This design was run with a modified .lib file in place of the original IHP SG13G2 PDK's. Gate delays, capacitances and power were changed (see the excerpt below), so these are not the results of the original IHP SG13G2. The PDK's .lef, .gds and wire RC files are unchanged.

<file path="src/rtl/irq_controller.sv">
// Memory-mapped interrupt controller: per-source enable, global enable, pending and priority vector.
// Optional edge-triggered sources are compiled in with the IRQ_EDGE_MODE_EN macro.
module irq_controller #(
  parameter int NUM_SRC = 8
) (
  input  logic               clk,
  input  logic               reset,
  input  logic [NUM_SRC-1:0] src,
  input  logic               select,
  input  logic [3:0]         we,
  input  logic               rd,
  input  logic [1:0]         addr,
  input  logic [31:0]        wdata,
  output logic [31:0]        rdata,
  output logic               irq
);

  // Only the first eight sources can be switched to edge mode.
  localparam int NE = (NUM_SRC < 8) ? NUM_SRC : 8;

  logic [NUM_SRC-1:0] src_q;
  logic [NUM_SRC-1:0] enable;
  logic [NUM_SRC-1:0] pending;
  logic [NUM_SRC-1:0] active;
  logic               gie;
  logic               wr;
  logic               wr_enable;
  logic               wr_pend;
  logic [3:0]         vec_idx;
  logic               vec_none;
  logic               unused_inputs;

  assign wr        = select && (we != 4'b0000);
  assign wr_enable = wr && (addr == 2'd1);
  assign wr_pend   = wr && (addr == 2'd2);
  assign active    = pending & enable;

  // rd is a strobe with no side effects; not every write-data bit maps to state.
  assign unused_inputs = ^{rd, we, wdata, wr_pend};

  // Stage boundary: source sampling, enables and the registered request.
  always_ff @(posedge clk) begin
    if (reset) begin
      src_q  <= '0;
      enable <= '0;
      gie    <= 1'b0;
      irq    <= 1'b0;
    end else begin
      src_q <= src;
      irq   <= gie & (|active);
      if (wr_enable) begin
        for (int i = 0; i < NUM_SRC; i++) begin
          if ((i < 8) ? we[0] : we[1]) enable[i] <= wdata[i];
        end
        if (we[3]) gie <= wdata[31];
      end
    end
  end

`ifdef IRQ_EDGE_MODE_EN
  logic [NE-1:0] mode;
  logic [NE-1:0] mode_d;
  logic [NE-1:0] pend_edge;
  logic [NE-1:0] rise;
  logic [NE-1:0] clr;

  // A mode change discards stale latched state; a new rising edge still wins over any clear.
  always_comb begin
    mode_d = (wr_enable && we[2]) ? wdata[16 +: NE] : mode;
    rise   = src[NE-1:0] & ~src_q[NE-1:0];
    clr    = (mode_d ^ mode) | (wr_pend ? wdata[NE-1:0] : '0);
  end

  // Stage boundary: edge latches and mode bits.
  always_ff @(posedge clk) begin
    if (reset) begin
      mode      <= '0;
      pend_edge <= '0;
    end else begin
      mode      <= mode_d;
      pend_edge <= (pend_edge & ~clr) | rise;
    end
  end

  always_comb begin
    pending = src_q;
    for (int i = 0; i < NE; i++) begin
      if (mode[i]) pending[i] = pend_edge[i];
    end
  end
`else
  assign pending = src_q;
`endif

  // Lowest index wins, so scan downward and let the last hit stand.
  always_comb begin
    vec_idx  = 4'd0;
    vec_none = 1'b1;
    for (int i = NUM_SRC - 1; i >= 0; i--) begin
      if (active[i]) begin
        vec_idx  = 4'(i);
        vec_none = 1'b0;
      end
    end
  end

  always_comb begin
    rdata = '0;
    case (addr)
      2'd0: rdata[NUM_SRC-1:0] = active;
      2'd1: begin
        rdata[NUM_SRC-1:0] = enable;
        rdata[31]          = gie;
`ifdef IRQ_EDGE_MODE_EN
        rdata[16 +: NE]    = mode;
`endif
      end
      2'd2: rdata[NUM_SRC-1:0] = pending;
      default: begin
        rdata[31]  = vec_none;
        rdata[3:0] = vec_idx;
      end
    endcase
  end

endmodule

</file>
<file path="config.mk">
export PLATFORM = ihp-sg13g2
export DESIGN_NAME = irq_controller
export DESIGN_NICKNAME = d
export VERILOG_FILES = /design/src/rtl/irq_controller.sv
export SDC_FILE = /design/constraint.sdc
export NUM_CORES = 1
export LEC_CHECK = 0
export ABC_AREA = 1
export BUFFER_PORTS_ARGS = -buffer_cell sg13g2_buf_2
export CAP_MARGIN = 30
export CORE_MARGIN = 18
export CORE_UTILIZATION = 42
export DETAILED_ROUTE_END_ITERATION = 12
export LIB_FILES = /design/modified/sg13g2_stdcell_typ_1p20V_25C.lib
export PLACE_DENSITY = 0.8
export REMOVE_ABC_BUFFERS = 1
export SLEW_MARGIN = 20
export SYNTH_ARGS = -nofsm -noshare
export SYNTH_HDL_FRONTEND = slang
export SYNTH_SLANG_ARGS = --single-unit
</file>
<file path="constraint.sdc">
create_clock -name clk -period 0.9 [get_ports clk]
set_input_delay 0.27 -clock clk [delete_from_list [all_inputs] [get_ports clk]]
set_output_delay 0.27 -clock clk [all_outputs]
set_load 0.005 [all_outputs]
</file>
<file path="ihp-sg13g2_excerpts/config.mk">
# Excerpt of ihp-sg13g2/config.mk
# A value set with ?= is a default, which the design's own settings replace.
export DONT_USE_CELLS += \
sg13g2_lgcp_1 \
sg13g2_sighold \
sg13g2_slgcp_1 \
sg13g2_dfrbp_2
export MIN_ROUTING_LAYER    ?= Metal2
export MAX_ROUTING_LAYER    ?= Metal5
</file>
<file path="ihp-sg13g2_excerpts/tech.lef">
# Excerpt of ihp-sg13g2/lef/sg13g2_tech.lef
LAYER Metal1
  TYPE ROUTING ;
  DIRECTION HORIZONTAL ;
  PITCH 0.42 ;
  WIDTH 0.16 ;
END Metal1
LAYER Metal2
  TYPE ROUTING ;
  DIRECTION VERTICAL ;
  PITCH 0.48 ;
  WIDTH 0.20 ;
END Metal2
LAYER Metal3
  TYPE ROUTING ;
  DIRECTION HORIZONTAL ;
  PITCH 0.42 ;
  WIDTH 0.20 ;
END Metal3
LAYER Metal4
  TYPE ROUTING ;
  DIRECTION VERTICAL ;
  PITCH 0.48 ;
  WIDTH 0.20 ;
END Metal4
LAYER Metal5
  TYPE ROUTING ;
  DIRECTION HORIZONTAL ;
  PITCH 0.42 ;
  WIDTH 0.20 ;
END Metal5
# Excerpt of ihp-sg13g2/lef/sg13g2_stdcell.lef
SITE CoreSite
  CLASS CORE ;
  SIZE 0.48 BY 3.78 ;
END CoreSite
</file>
<file path="ihp-sg13g2_excerpts/setRC.tcl">
# Excerpt of ihp-sg13g2/setRC.tcl
# Resistance in kohm and capacitance in pF, per um of wire. Final timing uses extracted values instead.
set_layer_rc -layer Metal2 -resistance 2.53519E-03 -capacitance 1.69121E-04
set_layer_rc -layer Metal3 -resistance 1.54329E-03 -capacitance 1.82832E-04
set_layer_rc -layer Metal4 -resistance 6.31424E-04 -capacitance 1.66454E-04
set_layer_rc -layer Metal5 -resistance 6.84051E-04 -capacitance 8.57431E-05
set_wire_rc -signal -resistance 2.07259E-03 -capacitance 1.73072E-04
set_wire_rc -clock -resistance 2.48603E-03 -capacitance 1.44812E-04
</file>
<file path="ihp-sg13g2_excerpts/modified/cells.lib">
/* modified .lib: these are not the original PDK's values */
/* An excerpt, not the whole library; the values are the modified ones that the flow read. Cells:
   for some kinds of gate, the type with the most total area after synthesis of run 1. It also
   covers part of the worst setup path after synthesis of run 1. Some of that path's arcs have their
   delay table, with only the index points near the path's slews and loads. Where several tables fit
   an arc's edges, the slowest sets its delay; tables that set no delay on this path are left out.
   The other tables are samples, cut to their first index points. Other cells, attributes and tables
   are omitted. */
/* /design/modified/sg13g2_stdcell_typ_1p20V_25C.lib (modified) */
library (sg13g2_stdcell_typ_1p20V_25C) {
  delay_model : table_lookup;
  capacitive_load_unit (1,pf);
  leakage_power_unit : "1pW";
  time_unit : "1ns";
  voltage_unit : "1V";
  input_threshold_pct_fall : 50;
  input_threshold_pct_rise : 50;
  nom_voltage : 1.2;
  output_threshold_pct_fall : 50;
  output_threshold_pct_rise : 50;
  slew_lower_threshold_pct_fall : 20;
  slew_lower_threshold_pct_rise : 20;
  slew_upper_threshold_pct_fall : 80;
  slew_upper_threshold_pct_rise : 80;
  power_lut_template (POWER_7x7ds1) {
    variable_1 : input_transition_time;
    variable_2 : total_output_net_capacitance;
  }
  lu_table_template (TIMING_DELAY_7x7ds1) {
    variable_1 : input_net_transition;
    variable_2 : total_output_net_capacitance;
  }
  power_lut_template (passive_POWER_7x1ds1) {
    variable_1 : input_transition_time;
  }
  cell (sg13g2_a21oi_1) {
    area : 9.072;
    cell_leakage_power : 215.217;
    pin (Y) {
      direction : "output";
      function : "!((A1*A2)+B1)";
      timing () {
        related_pin : "A1";
        timing_sense : negative_unate;
        timing_type : combinational;
        cell_rise (TIMING_DELAY_7x7ds1) {
          index_1 ("0.0186, 0.0966, 0.174");
          index_2 ("0.001, 0.0234");
          values ( \
            "0.0408119, 0.155472", \
            "0.0632036, 0.183711", \
            "0.0754608, 0.207453" \
          );
        }
      }
    }
    pin (A1) {
      direction : "input";
      capacitance : 0.00268239;
    }
    pin (A2) {
      direction : "input";
      capacitance : 0.00271405;
    }
    pin (B1) {
      direction : "input";
      capacitance : 0.00256168;
    }
  }
  cell (sg13g2_buf_1) {
    area : 7.2576;
    cell_leakage_power : 145.618;
    pin (X) {
      direction : "output";
      function : "A";
      timing () {
        related_pin : "A";
        timing_sense : positive_unate;
        timing_type : combinational;
        cell_rise (TIMING_DELAY_7x7ds1) {
          index_1 ("0.0186, 0.0966");
          index_2 ("0.001, 0.0234");
          values ( \
            "0.0392637, 0.0910989", \
            "0.0655497, 0.11789" \
          );
        }
      }
      internal_power () {
        related_pin : "A";
        rise_power (POWER_7x7ds1) {
          index_1 ("0.0186, 0.0966, 0.174");
          index_2 ("0.001, 0.0234, 0.039");
          values ( \
            "0.00897164, 0.00961534, 0.00959881", \
            "0.00854559, 0.0090732, 0.00919378", \
            "0.00860523, 0.00899228, 0.00900582" \
          );
        }
      }
    }
    pin (A) {
      direction : "input";
      capacitance : 0.00258026;
    }
  }
  cell (sg13g2_dfrbpq_1) {
    area : 48.9888;
    cell_leakage_power : 627.935;
    pin (Q) {
      direction : "output";
      function : "IQ";
      timing () {
        related_pin : "CLK";
        timing_sense : non_unate;
        timing_type : rising_edge;
        cell_rise (TIMING_DELAY_7x7ds1) {
          index_1 ("0.0186, 0.0966, 0.174");
          index_2 ("0.001, 0.0234, 0.039");
          values ( \
            "0.0922241, 0.130718, 0.156274", \
            "0.114391, 0.153224, 0.178849", \
            "0.129536, 0.168297, 0.193916" \
          );
        }
      }
    }
    pin (CLK) {
      direction : "input";
      capacitance : 0.0034621;
      internal_power () {
        rise_power (passive_POWER_7x1ds1) {
          index_1 ("0.0186, 0.0966, 0.174");
          values ( \
            "0.0128143, 0.0123662, 0.0123968" \
          );
        }
      }
    }
    pin (D) {
      direction : "input";
      capacitance : 0.00177452;
    }
    pin (RESET_B) {
      direction : "input";
      capacitance : 0.00635832;
    }
    ff (IQ,IQN) {
      clear : "RESET_B'";
      clocked_on : "CLK";
      next_state : "D";
    }
  }
  cell (sg13g2_inv_1) {
    area : 5.4432;
    cell_leakage_power : 126.636;
    pin (Y) {
      direction : "output";
      function : "!(A)";
      timing () {
        related_pin : "A";
        timing_sense : negative_unate;
        timing_type : combinational;
        cell_fall (TIMING_DELAY_7x7ds1) {
          index_1 ("0.0186, 0.0966");
          index_2 ("0.001, 0.0234");
          values ( \
            "0.0200826, 0.0728697", \
            "0.040081, 0.119028" \
          );
        }
      }
    }
    pin (A) {
      direction : "input";
      capacitance : 0.0026954;
    }
  }
  cell (sg13g2_inv_4) {
    area : 10.8864;
    pin (Y) {
      direction : "output";
      function : "!(A)";
      timing () {
        related_pin : "A";
        timing_sense : negative_unate;
        timing_type : combinational;
        cell_fall (TIMING_DELAY_7x7ds1) {
          index_1 ("0.0186, 0.0966");
          index_2 ("0.001, 0.0936, 0.156");
          values ( \
            "0.0164272, 0.0728354, 0.108012", \
            "0.0323001, 0.118854, 0.157122" \
          );
        }
      }
    }
    pin (A) {
      direction : "input";
      capacitance : 0.0105478;
    }
  }
  cell (sg13g2_nand2_1) {
    area : 7.2576;
    cell_leakage_power : 118.619;
    pin (Y) {
      direction : "output";
      function : "!(A*B)";
      timing () {
        related_pin : "A";
        timing_sense : negative_unate;
        timing_type : combinational;
        cell_rise (TIMING_DELAY_7x7ds1) {
          index_1 ("0.0186, 0.0966");
          index_2 ("0.001, 0.0234");
          values ( \
            "0.0229452, 0.0877289", \
            "0.0441427, 0.130808" \
          );
        }
      }
    }
    pin (A) {
      direction : "input";
      capacitance : 0.0026262;
    }
    pin (B) {
      direction : "input";
      capacitance : 0.00271009;
    }
  }
  cell (sg13g2_nor2_2) {
    area : 10.8864;
    pin (Y) {
      direction : "output";
      function : "!(A+B)";
      timing () {
        related_pin : "B";
        timing_sense : negative_unate;
        timing_type : combinational;
        cell_rise (TIMING_DELAY_7x7ds1) {
          index_1 ("0.0186, 0.0966, 0.174");
          index_2 ("0.001, 0.0234");
          values ( \
            "0.028576, 0.0913718", \
            "0.0474581, 0.122583", \
            "0.0571743, 0.148684" \
          );
        }
      }
    }
    pin (A) {
      direction : "input";
      capacitance : 0.00661578;
    }
    pin (B) {
      direction : "input";
      capacitance : 0.00638892;
    }
  }
  cell (sg13g2_nor2b_1) {
    area : 9.072;
    cell_leakage_power : 208.413;
    pin (Y) {
      direction : "output";
      function : "!(A+!B_N)";
    }
    pin (A) {
      direction : "input";
      capacitance : 0.00333277;
    }
    pin (B_N) {
      direction : "input";
      capacitance : 0.00258316;
    }
  }
  cell (sg13g2_o21ai_1) {
    area : 9.072;
    cell_leakage_power : 183.628;
    pin (Y) {
      direction : "output";
      function : "!((A1+A2)*B1)";
      timing () {
        related_pin : "B1";
        timing_sense : negative_unate;
        timing_type : combinational;
        when : "(!A1 * A2)";
        cell_rise (TIMING_DELAY_7x7ds1) {
          index_1 ("0.0186, 0.0966, 0.174");
          index_2 ("0.001, 0.0234, 0.039");
          values ( \
            "0.0165131, 0.0654337, 0.0983751", \
            "0.031495, 0.0927713, 0.126429", \
            "0.0393827, 0.115573, 0.151988" \
          );
        }
        cell_fall (TIMING_DELAY_7x7ds1) {
          index_1 ("0.0186, 0.0966, 0.174");
          index_2 ("0.001, 0.0234");
          values ( \
            "0.0192355, 0.0790152", \
            "0.0323308, 0.10389", \
            "0.0392846, 0.125155" \
          );
        }
      }
      internal_power () {
        related_pin : "B1";
        rise_power (POWER_7x7ds1) {
          index_1 ("0.0186, 0.0966, 0.174");
          index_2 ("0.001, 0.0234");
          values ( \
            "0.00274456, 0.00357685", \
            "0.00249601, 0.00319434", \
            "0.00273631, 0.00295991" \
          );
        }
      }
    }
    pin (A1) {
      direction : "input";
      capacitance : 0.00330412;
    }
    pin (A2) {
      direction : "input";
      capacitance : 0.00327379;
    }
    pin (B1) {
      direction : "input";
      capacitance : 0.00314544;
    }
  }
  cell (sg13g2_tiehi) {
    area : 7.2576;
    cell_leakage_power : 119.616;
    pin (L_HI) {
      direction : "output";
      function : "1";
    }
  }
}
</file>
The following results are with the modified .lib, not the original.
======== Word-level counts from Yosys, hierarchy flattened ========
Index checks and enable logic that the tools add are counted.
storage, ports and cells
  memories ................................ 0
  latch bits .............................. 0
  output and inout bits ................... 33
  bits in registers ....................... 18
  memory bits (read-only) ................. 0
  bits of input ports ..................... 50
  bits in writable memories ............... 0
  word-level logic and storage cells ...... 35
operators by class
  shift-type cells ........................ 0
  div/mod/pow operators ................... 0
  bitwise operators ....................... 2
  $add $sub $neg .......................... 0
  multipliers ............................. 0
  equal/unequal tests ..................... 2
  muxes and demuxes ....................... 19
  magnitude comparators ................... 0
  reductions and logical operators ........ 8
operator list
  cell                                            count
  2-to-1 mux 4 bit                                7
  one-hot mux 4 bit (3 select lines)              2
  bitwise AND 8 bit                               1
  2-to-1 mux 1 bit                                8
  OR reduction 8 bit                              1
  AND reduction 2 bit                             2
  nonzero test 4 bit                              1
  2-to-1 mux 3 bit                                1
  == test 2 x 1 -> 1 bit (second input constant)  1
  == test 2 bit (second input constant)           1
  logical AND 1 bit                               2
  logical NOT 2 bit                               1
  one-hot mux 1 bit (2 select lines)              1
  OR reduction 2 bit                              1
  bitwise AND 1 bit                               1

======== Longest topological paths before layout ========
Gate-level depths: netlist of run 1.
  depth after elaboration ................. 10
  mapped depth ............................ 7

======== Worst setup path before layout of run 1 ========
OpenSTA, ideal clock, no wires.
  kind .................................... input to output
  from .................................... in addr[0]
  to ...................................... out rdata[0]
  buffers on the path ..................... 0
  slack ................................... 124 ps
  arrival ................................. 506 ps
  stages .................................. 6
  cell sequence ........................... inv_4 > nor2_2 > inv_1 > o21ai_1 > o21ai_1 > o21ai_1
on the way
  word-level cells in the longest chain between the ends .. 2
ends and longest elaborated chain
  what                                   line  source
  start: declaration                     12    input logic [1:0] addr,
  == test 2 bit (tied with other cells)  109   case (addr)
  one-hot mux 4 bit (3 select lines) *   109
  end: declaration                       14    output logic [31:0] rdata,
Mark *: on every way between the ends. The rest lies on a longest branch, timed or not.

======== Final worst setup path of run 1 ========
  from .................................... reg enable[2]
  to ...................................... out rdata[31]
on the way
  word-level cells in the longest chain between the ends .. 5
ends and longest elaborated chain
  what                                line  source
  start: declaration                  22    logic [NUM_SRC-1:0] enable;
  start signal: indexed assignment    53    if ((i < 8) ? we[0] : we[1]) enable[i] <= wdata[i];
  bitwise AND 8 bit                   36    assign active = pending & enable;
  2-to-1 mux 1 bit (3 in a row)       100   if (active[i]) begin
  one-hot mux 1 bit (2 select lines)  109
No other way between the ends.

======== Use of the excerpt's cells after synthesis of run 1 ========
instances and area
  cell                          count  area (µm²)
  dfrbpq_1                      18     881.8
  o21ai_1                       19     172.4
  buf_1                         23     166.9
  nand2_1                       20     145.2
  a21oi_1                       13     117.9
  inv_1                         20     108.9
  nor2b_1                       9      81.6
  inv_4                         1      10.9
  nor2_2                        1      10.9
  tiehi                         1      7.3
  types not in the excerpt (9)  15     159.5
  all cells                     140    1,863.2

======== Worst setup path after synthesis of run 1, arc by arc ========
OpenSTA, ideal clock, no wires.
start of the path
  kind .................................... input to output
  arrival at the input port ............... 0.2700 ns
arcs
  cell     pins     edges         slew at the input (ns)  fanout  load (pF)  cell delay (ns)
  inv_4    A -> Y   rise -> fall  0.0000                  6       0.0192     0.0223
  nor2_2   B -> Y   fall -> rise  0.0179                  3       0.0080     0.0481
  inv_1    A -> Y   rise -> fall  0.0467                  7       0.0193     0.0781
  o21ai_1  B1 -> Y  fall -> rise  0.0689                  1       0.0032     0.0318
  o21ai_1  B1 -> Y  rise -> fall  0.0446                  1       0.0031     0.0295
  o21ai_1  B1 -> Y  fall -> rise  0.0244                  1       0.0050     0.0265
end of the path
  arrival ................................. 0.5063 ns
  required time ........................... 0.6300 ns
  slack ................................... 0.1237 ns

The following results are with the modified .lib, not the original.
==> run metrics, run 1 <==
status=complete, but fails checks; failing checks=negative setup slack; clk buf depth=2; pin count of the biggest net entering global routing=8; Synth top cells by count=buf_1 (23), inv_1 (20), nand2_1 (20); syn avg cell area=between 10 and 15 um^2; fin. max-slew vios=0; Die Y=between 100 and 150 um; worst path cell trace=nand2_2, nand2_2, nor2_2, nor2b_2, nand2_2, o21ai_1, buf_2; max-fanout violation count=0; Worst path slowest cell=nor2b_2; Leakage=around 210 nW; Fin. Hold Viols=0; num ports=83; Vias/cell=between 4 and 5; Synth Instances=140; fin crit share=1.12; largest family of logic cells by synthesized area=compound AO/OA/AOI/OAI gates; Max FO, Critical Path=2; total wire length=roughly 4.4 mm; Switching Power=0.000326 W; CTS tree=done; first-pass GRT wire length=between 6 and 7 mm; Clk pwr share=0.222; Synth-to-Final Area Change=42.2%; Internal=0.00168 W; Final Skew=9.01 ps; via count=between 900 and 1000; cell accounting for the most synthesized area=dfrbpq_1; yosys warns=1; post-synthesis sequential area ratio=0.473; setup TNS=-221 ps; Critical Path AT=740 ps; CP endpoint kind=output port; Sink Count=18; drt drc=0; post-synthesis compound-gate area fraction=0.185; Simple-Gate Fraction of Synth Area=0.155; main area contributors after synthesis=dfrbpq_1 (47%), o21ai_1 (9.3%), buf_1 (9.0%), nand2_1 (7.8%), a21oi_1 (6.3%); Die X=just over 100 um; TritonCTS buffer count=5; post-synthesis mux area share=0; drt wl/cell=between 20 and 25 um; Hold Path Class=reg -> reg; Setup violations, final=4; critical path startpoint category=register; synthesis-stage register bit count=18; share of cells above drive strength 1=0.363; Worst setup startpoint=enable[2]$_SDFFE_PP0P_; PnR worst setup slack=-111 ps; switching part of the total=0.162; vias in the first global route=approximately 960; # diodes=0; xor/xnor share of the synthesized area=0; CP delay by family, top=simple AND/OR/NAND/NOR gates; Final Instance Area=between 2000 and 3000 um^2; RSZ-0062 raised after global routing=true; Post-Syn Area=around 1900 um^2; Most used DFF post-synth=dfrbpq_1; initial antenna violation count=0; fmax=between 900 and 1000 MHz; Crit Path Class=reg -> out; CTS root buf=buf_2; drt first pass iters=5; Post-DRT Antenna Nets=0; MaxCap Viol Count=0; flop2flop setup slack=about 230 ps; Top cell by count, worst path=nand2_2; total grt overflow=0; peak supply drop=9.17 mV; die area=between 10000 and 15000 um^2; pwr/cell area=roughly 760 nW/um^2; Slew HR=0.949; H-Tree Depth=2; DP HPWL=3.12 mm; WP data required=630 ps; minimum clock period=around 1000 ps; number of fill cells=between 200 and 300; most common cell in the netlist=buf_1; Taps Inserted=0; Netlist cell types=19; 1st-iter DRT viols=between 40 and 50; core area=roughly 4300 um^2; final net count=roughly 270; hold path startpoint=enable[0]$_SDFFE_PP0P_; routability cong.=approximately 0.57; WP buf/inv=1; Port Buffers=33; Flop pwr share=0.650; worst skew pair latency=between 150 and 200 ps; area share of the largest cell type after synthesis=0.473; Starting Density=0.438; Logic pwr share=0.128; num rows=17; CTS clk-pin slew, worst paths=about 60 ps; Post-Place Cells=just under 200; fin cells=approximately 220; Reg2Reg Launch Point=enable[2]$_SDFFE_PP0P_; Post-DP Area=between 2000 and 2500 um^2; Worst-Margin Slew=around 130 ps; gr usage total=0.0574; CP peak stage delay=around 130 ps
==> per-stage QoR <==
stage          hold slack [ps]  setup slack (ps)  power (W)   util
3_5_place_dp               200             -58.1    0.00152  0.549
3_3_place_gp               198             -54.6    0.00152  0.549
4_1_cts                    211             -51.8    0.00197  0.594
2_1_floorplan              187              13.0    0.00140      -
6_report                   209              -111    0.00201  0.622
5_1_grt                    213              -166    0.00208  0.622
==> flip-flops by register name, summed over array words and instances (netlist names) <==
register	flops
enable	8
gie	1
irq	1
pending	8
==> path summary, 6_finish.rpt <==
check,depth (start not counted),to
setup reg to reg,7,irq$_SDFF_PP0_
setup / recovery,7,rdata[31]
hold reg to reg,2,enable[0]$_SDFFE_PP0P_
hold / removal,2,enable[0]$_SDFFE_PP0P_
==> cell usage in the layout, fill, tap and decap left out, drive strengths merged <==
| cell type | netlist | final |
|---|---|---|
| nor2 | 3 | 3 |
| a22oi | 5 | 5 |
| buf | 26 | 62 |
| dfrbpq | 18 | 18 |
| nand2 | 20 | 20 |
| tiehi | 1 | 18 |
| nor2b | 9 | 9 |
| o21ai | 19 | 19 |
| nand3 | 2 | 2 |
| inv | 21 | 21 |
| nand2b | 1 | 1 |
| nor3 | 1 | 1 |
| a21oi | 13 | 13 |
| tielo | 1 | 23 |
==> area by class of cell <==
cell class | instances | area [um^2] | area share
flip-flops and latches | 18 | 889 | 0.336
multi-input cells | 73 | 715 | 0.270
inverters | 21 | 142 | 0.0534
clock buffers | 7 | 63.5 | 0.0240
tie cells | 41 | 298 | 0.112
repair buffers | 55 | 543 | 0.205
==> power by group through the flow <==
stage	registers (W)	clock network (W)	logic [W]
2_1_floorplan	0.00131	0	0.0000913
3_3_place_gp	0.00132	0	0.000201
3_5_place_dp	0.00132	0	0.000203
4_1_cts	0.00130	0.000448	0.000223
5_1_grt	0.00130	0.000495	0.000284
6_report	0.00131	0.000446	0.000258
==> timing repair <==
| action | CTS | global route |
|---|---|---|
| hold buffers | 0 | 0 |
| pin swaps | 8 | 12 |
| resized for setup | 20 | 18 |
| endpoints found under the hold margin | 0 | 0 |
| setup buffers | 8 | 4 |
| setup endpoints to repair | 9 | 15 |
==> metal layers <==
metal	routed length [um]	share of wire	up-vias	GRT usage
Metal5	0	0	-	0
Metal4	118	0.027	0	0
Metal3	2000	0.46	27	0.0900
Metal2	2260	0.52	421	0.147
Metal1	-	-	545	-
==> worst min-delay path, cell delays in order, from the launching register on <==
cell and delay (ps):
dfrbpq_1 110, inv_2 40, a21oi_1 40
==> logic make-up (layout without fill, tap and decap cells) <==
| kind of cell | count (synthesis) | count (layout) |
|---|---|---|
| AO/OA/AOI/OAI | 37 | 37 |
| buffers and inverters | 47 | 83 |
| flip-flops | 18 | 18 |
| other | 2 | 41 |
| AND/OR/NAND/NOR | 36 | 36 |
(Power assumes the default switching activity.)
==> run 2: changes to the inputs <==
--- a/config.mk
+++ b/config.mk
@@ -12,6 +12,7 @@
 export CORE_UTILIZATION = 42
 export DETAILED_ROUTE_END_ITERATION = 12
 export LIB_FILES = /design/modified/sg13g2_stdcell_typ_1p20V_25C.lib
+export MAX_ROUTING_LAYER = Metal4
 export PLACE_DENSITY = 0.8
 export REMOVE_ABC_BUFFERS = 1
 export SLEW_MARGIN = 20
The following results are with the modified .lib, not the original.
==> run metrics, run 2 (same netlist as run 1, synthesis figures left out) <==
gr usage total=0.0800 (+0.0226); CTS tree=done; Leakage=207 nW (unchanged); Post-DRT Antenna Nets=0 (unchanged); Slew HR=0.949 (about the same); Post-Place Cells=197 (unchanged); MaxCap Viol Count=0 (unchanged); H-Tree Depth=2 (unchanged); num ports=83 (unchanged); R2R cell count=7 (unchanged); PnR worst setup slack=-86.2 ps (+24.3 ps); switching part of the total=0.162 (-0.000763); via count=977 (-1.6%); FF-to-FF End=irq$_SDFF_PP0_; multi-input logic area=715 um^2 (unchanged); max-fanout violation count=0 (unchanged); pwr/cell area=758 nW/um^2 (about the same); post-layout util=0.622 (unchanged); core area=4260 um^2 (unchanged); Internal=0.00168 W (about the same); drt drc=0 (unchanged); Worst-Margin Slew=129 ps (+0.257 ps); Setup violations, final=4 (unchanged); crit path capture=rdata[31]; CTS clk-pin slew, worst paths=60 ps (about the same); Crit Path Class=reg -> out; most frequent cells in the layout=buf_2 (40), tielo (23), o21ai_1 (19), tiehi (18), buf_1 (16); total wire length=4.36 mm (-0.37%); setup TNS=-190 ps (+30.8 ps); Fin. Hold Viols=0 (unchanged); die area=10500 um^2 (unchanged); critical path startpoint category=register; Taps Inserted=0 (unchanged); RSZ-0062 raised after global routing=true; num rows=17 (unchanged); DP HPWL=3.12 mm (unchanged); Synth-to-Final Area Change=42.2% (unchanged); Critical Path AT=720 ps (-20 ps); failing checks=negative setup slack; flop2flop setup slack=250 ps (+20 ps); Final Skew=9.43 ps (+0.423 ps); Switching Power=0.000325 W (-0.56%); CTS root buf=buf_2; 1st-iter DRT viols=40 (-13%); clk buf depth=2 (unchanged); commonest non-fill, non-tap cell in the layout=buf_2; fmax=1010 MHz (+2.5%); Min-Delay Path Depth=2 (unchanged); vias in the first global route=971 (+1.4%); Vias/cell=4.54 (-1.6%); fin crit share=1.10 (-0.0270); pin count of the biggest net entering global routing=8 (unchanged); register area=889 um^2 (unchanged); CP endpoint kind=output port; Hold Path Class=reg -> reg; final net count=265 (unchanged); Starting Density=0.438 (unchanged); overall power=0.00201 W (about the same); worst skew pair latency=150 ps (about the same); number of fill cells=254 (unchanged); Port Buffers=33 (unchanged); Max FO, Critical Path=2 (unchanged); minimum clock period=986 ps (-24.3 ps); drt wl/cell=20.3 um (-0.37%); drt first pass iters=4 (-1); Flop pwr share=0.650 (about the same); TritonCTS buffer count=5 (unchanged); share of cells above drive strength 1=0.363 (unchanged); Die Y=103 um (unchanged); Die X=103 um (unchanged); WP data required=630 ps (about the same); Clk pwr share=0.221 (about the same); status=complete, but fails checks; total grt overflow=0 (unchanged); first-pass GRT wire length=6.42 mm (unchanged); fin. max-slew vios=0 (unchanged); initial antenna violation count=0 (unchanged); fin cells=215 (unchanged); Fin Hold WS=209 ps (-0.305 ps); peak supply drop=9.17 mV (about the same); Logic pwr share=0.128 (about the same); Sink Count=18 (unchanged); Reg2Reg Launch Point=enable[0]$_SDFFE_PP0P_; routability cong.=0.711 (+25%); Worst setup startpoint=enable[2]$_SDFFE_PP0P_; # diodes=0 (unchanged)
run 2: cell counts in the layout (fill, tap and decap cells not counted):
Identical to the previous run, type by type.
run 2: final cells by class:
| type | instances | share of cell area |
|---|---|---|
| timing repair buffer | 55 | 0.205 |
| sequential | 18 | 0.336 |
| multi-input combinational | 73 | 0.270 |
| tie | 41 | 0.112 |
| clock buffer | 7 | 0.0240 |
| inverter | 21 | 0.0534 |
run 2: per-stage QoR:
step | setup slack (ps) | cell area [um^2]
floorplan | 13.0 | 1930
global placement | -54.6 | 2340
detailed placement | -58.1 | 2340
CTS | -51.8 | 2530
global route | -165 | 2650
finish | -86.2 | 2650
run 2: power by group through the flow:
stage | Combinational, W | Clock, W | Sequential [W]
floorplan | 0.0000913 | 0 | 0.00131
global route | 0.000284 | 0.000495 | 0.00130
CTS | 0.000223 | 0.000448 | 0.00130
finish | 0.000258 | 0.000444 | 0.00131
detailed placement | 0.000203 | 0 | 0.00132
global placement | 0.000201 | 0 | 0.00132
run 2: timing repair:
action / 4_1_cts / 5_1_grt
gates resized for setup: 20 / 18
endpoints found under the hold margin: 0 / 0
cloned: 0 / 0
setup endpoints to repair: 9 / 14
hold buffers: 0 / 0
pin swaps: 8 / 12
setup buffers: 8 / 4
run 2: how the worst min path moves through the flow:
stage | from | to
floorplan | enable[1]$_SDFFE_PP0P_ | enable[1]$_SDFFE_PP0P_
global placement | enable[3]$_SDFFE_PP0P_ | enable[3]$_SDFFE_PP0P_
detailed placement | enable[5]$_SDFFE_PP0P_ | enable[5]$_SDFFE_PP0P_
CTS | enable[0]$_SDFFE_PP0P_ | enable[0]$_SDFFE_PP0P_
global route | src[7] | pending[7]$_SDFF_PP0_
finish | enable[0]$_SDFFE_PP0P_ | enable[0]$_SDFFE_PP0P_
run 2: worst max-delay path: stages, from the launching register on:
cell	delay, ps
dfrbpq_1	120
nand2_2	40
nand2_2	70
nor2_2	70
nor2b_2	120
nand2_2	50
o21ai_1	30
buf_2	70
run 2: metal layers:
metal,part of all wire,GRT usage,wire [um]
Metal5,0,-,0
Metal4,0.050,0,220
Metal3,0.46,0.0904,1990
Metal2,0.49,0.146,2160
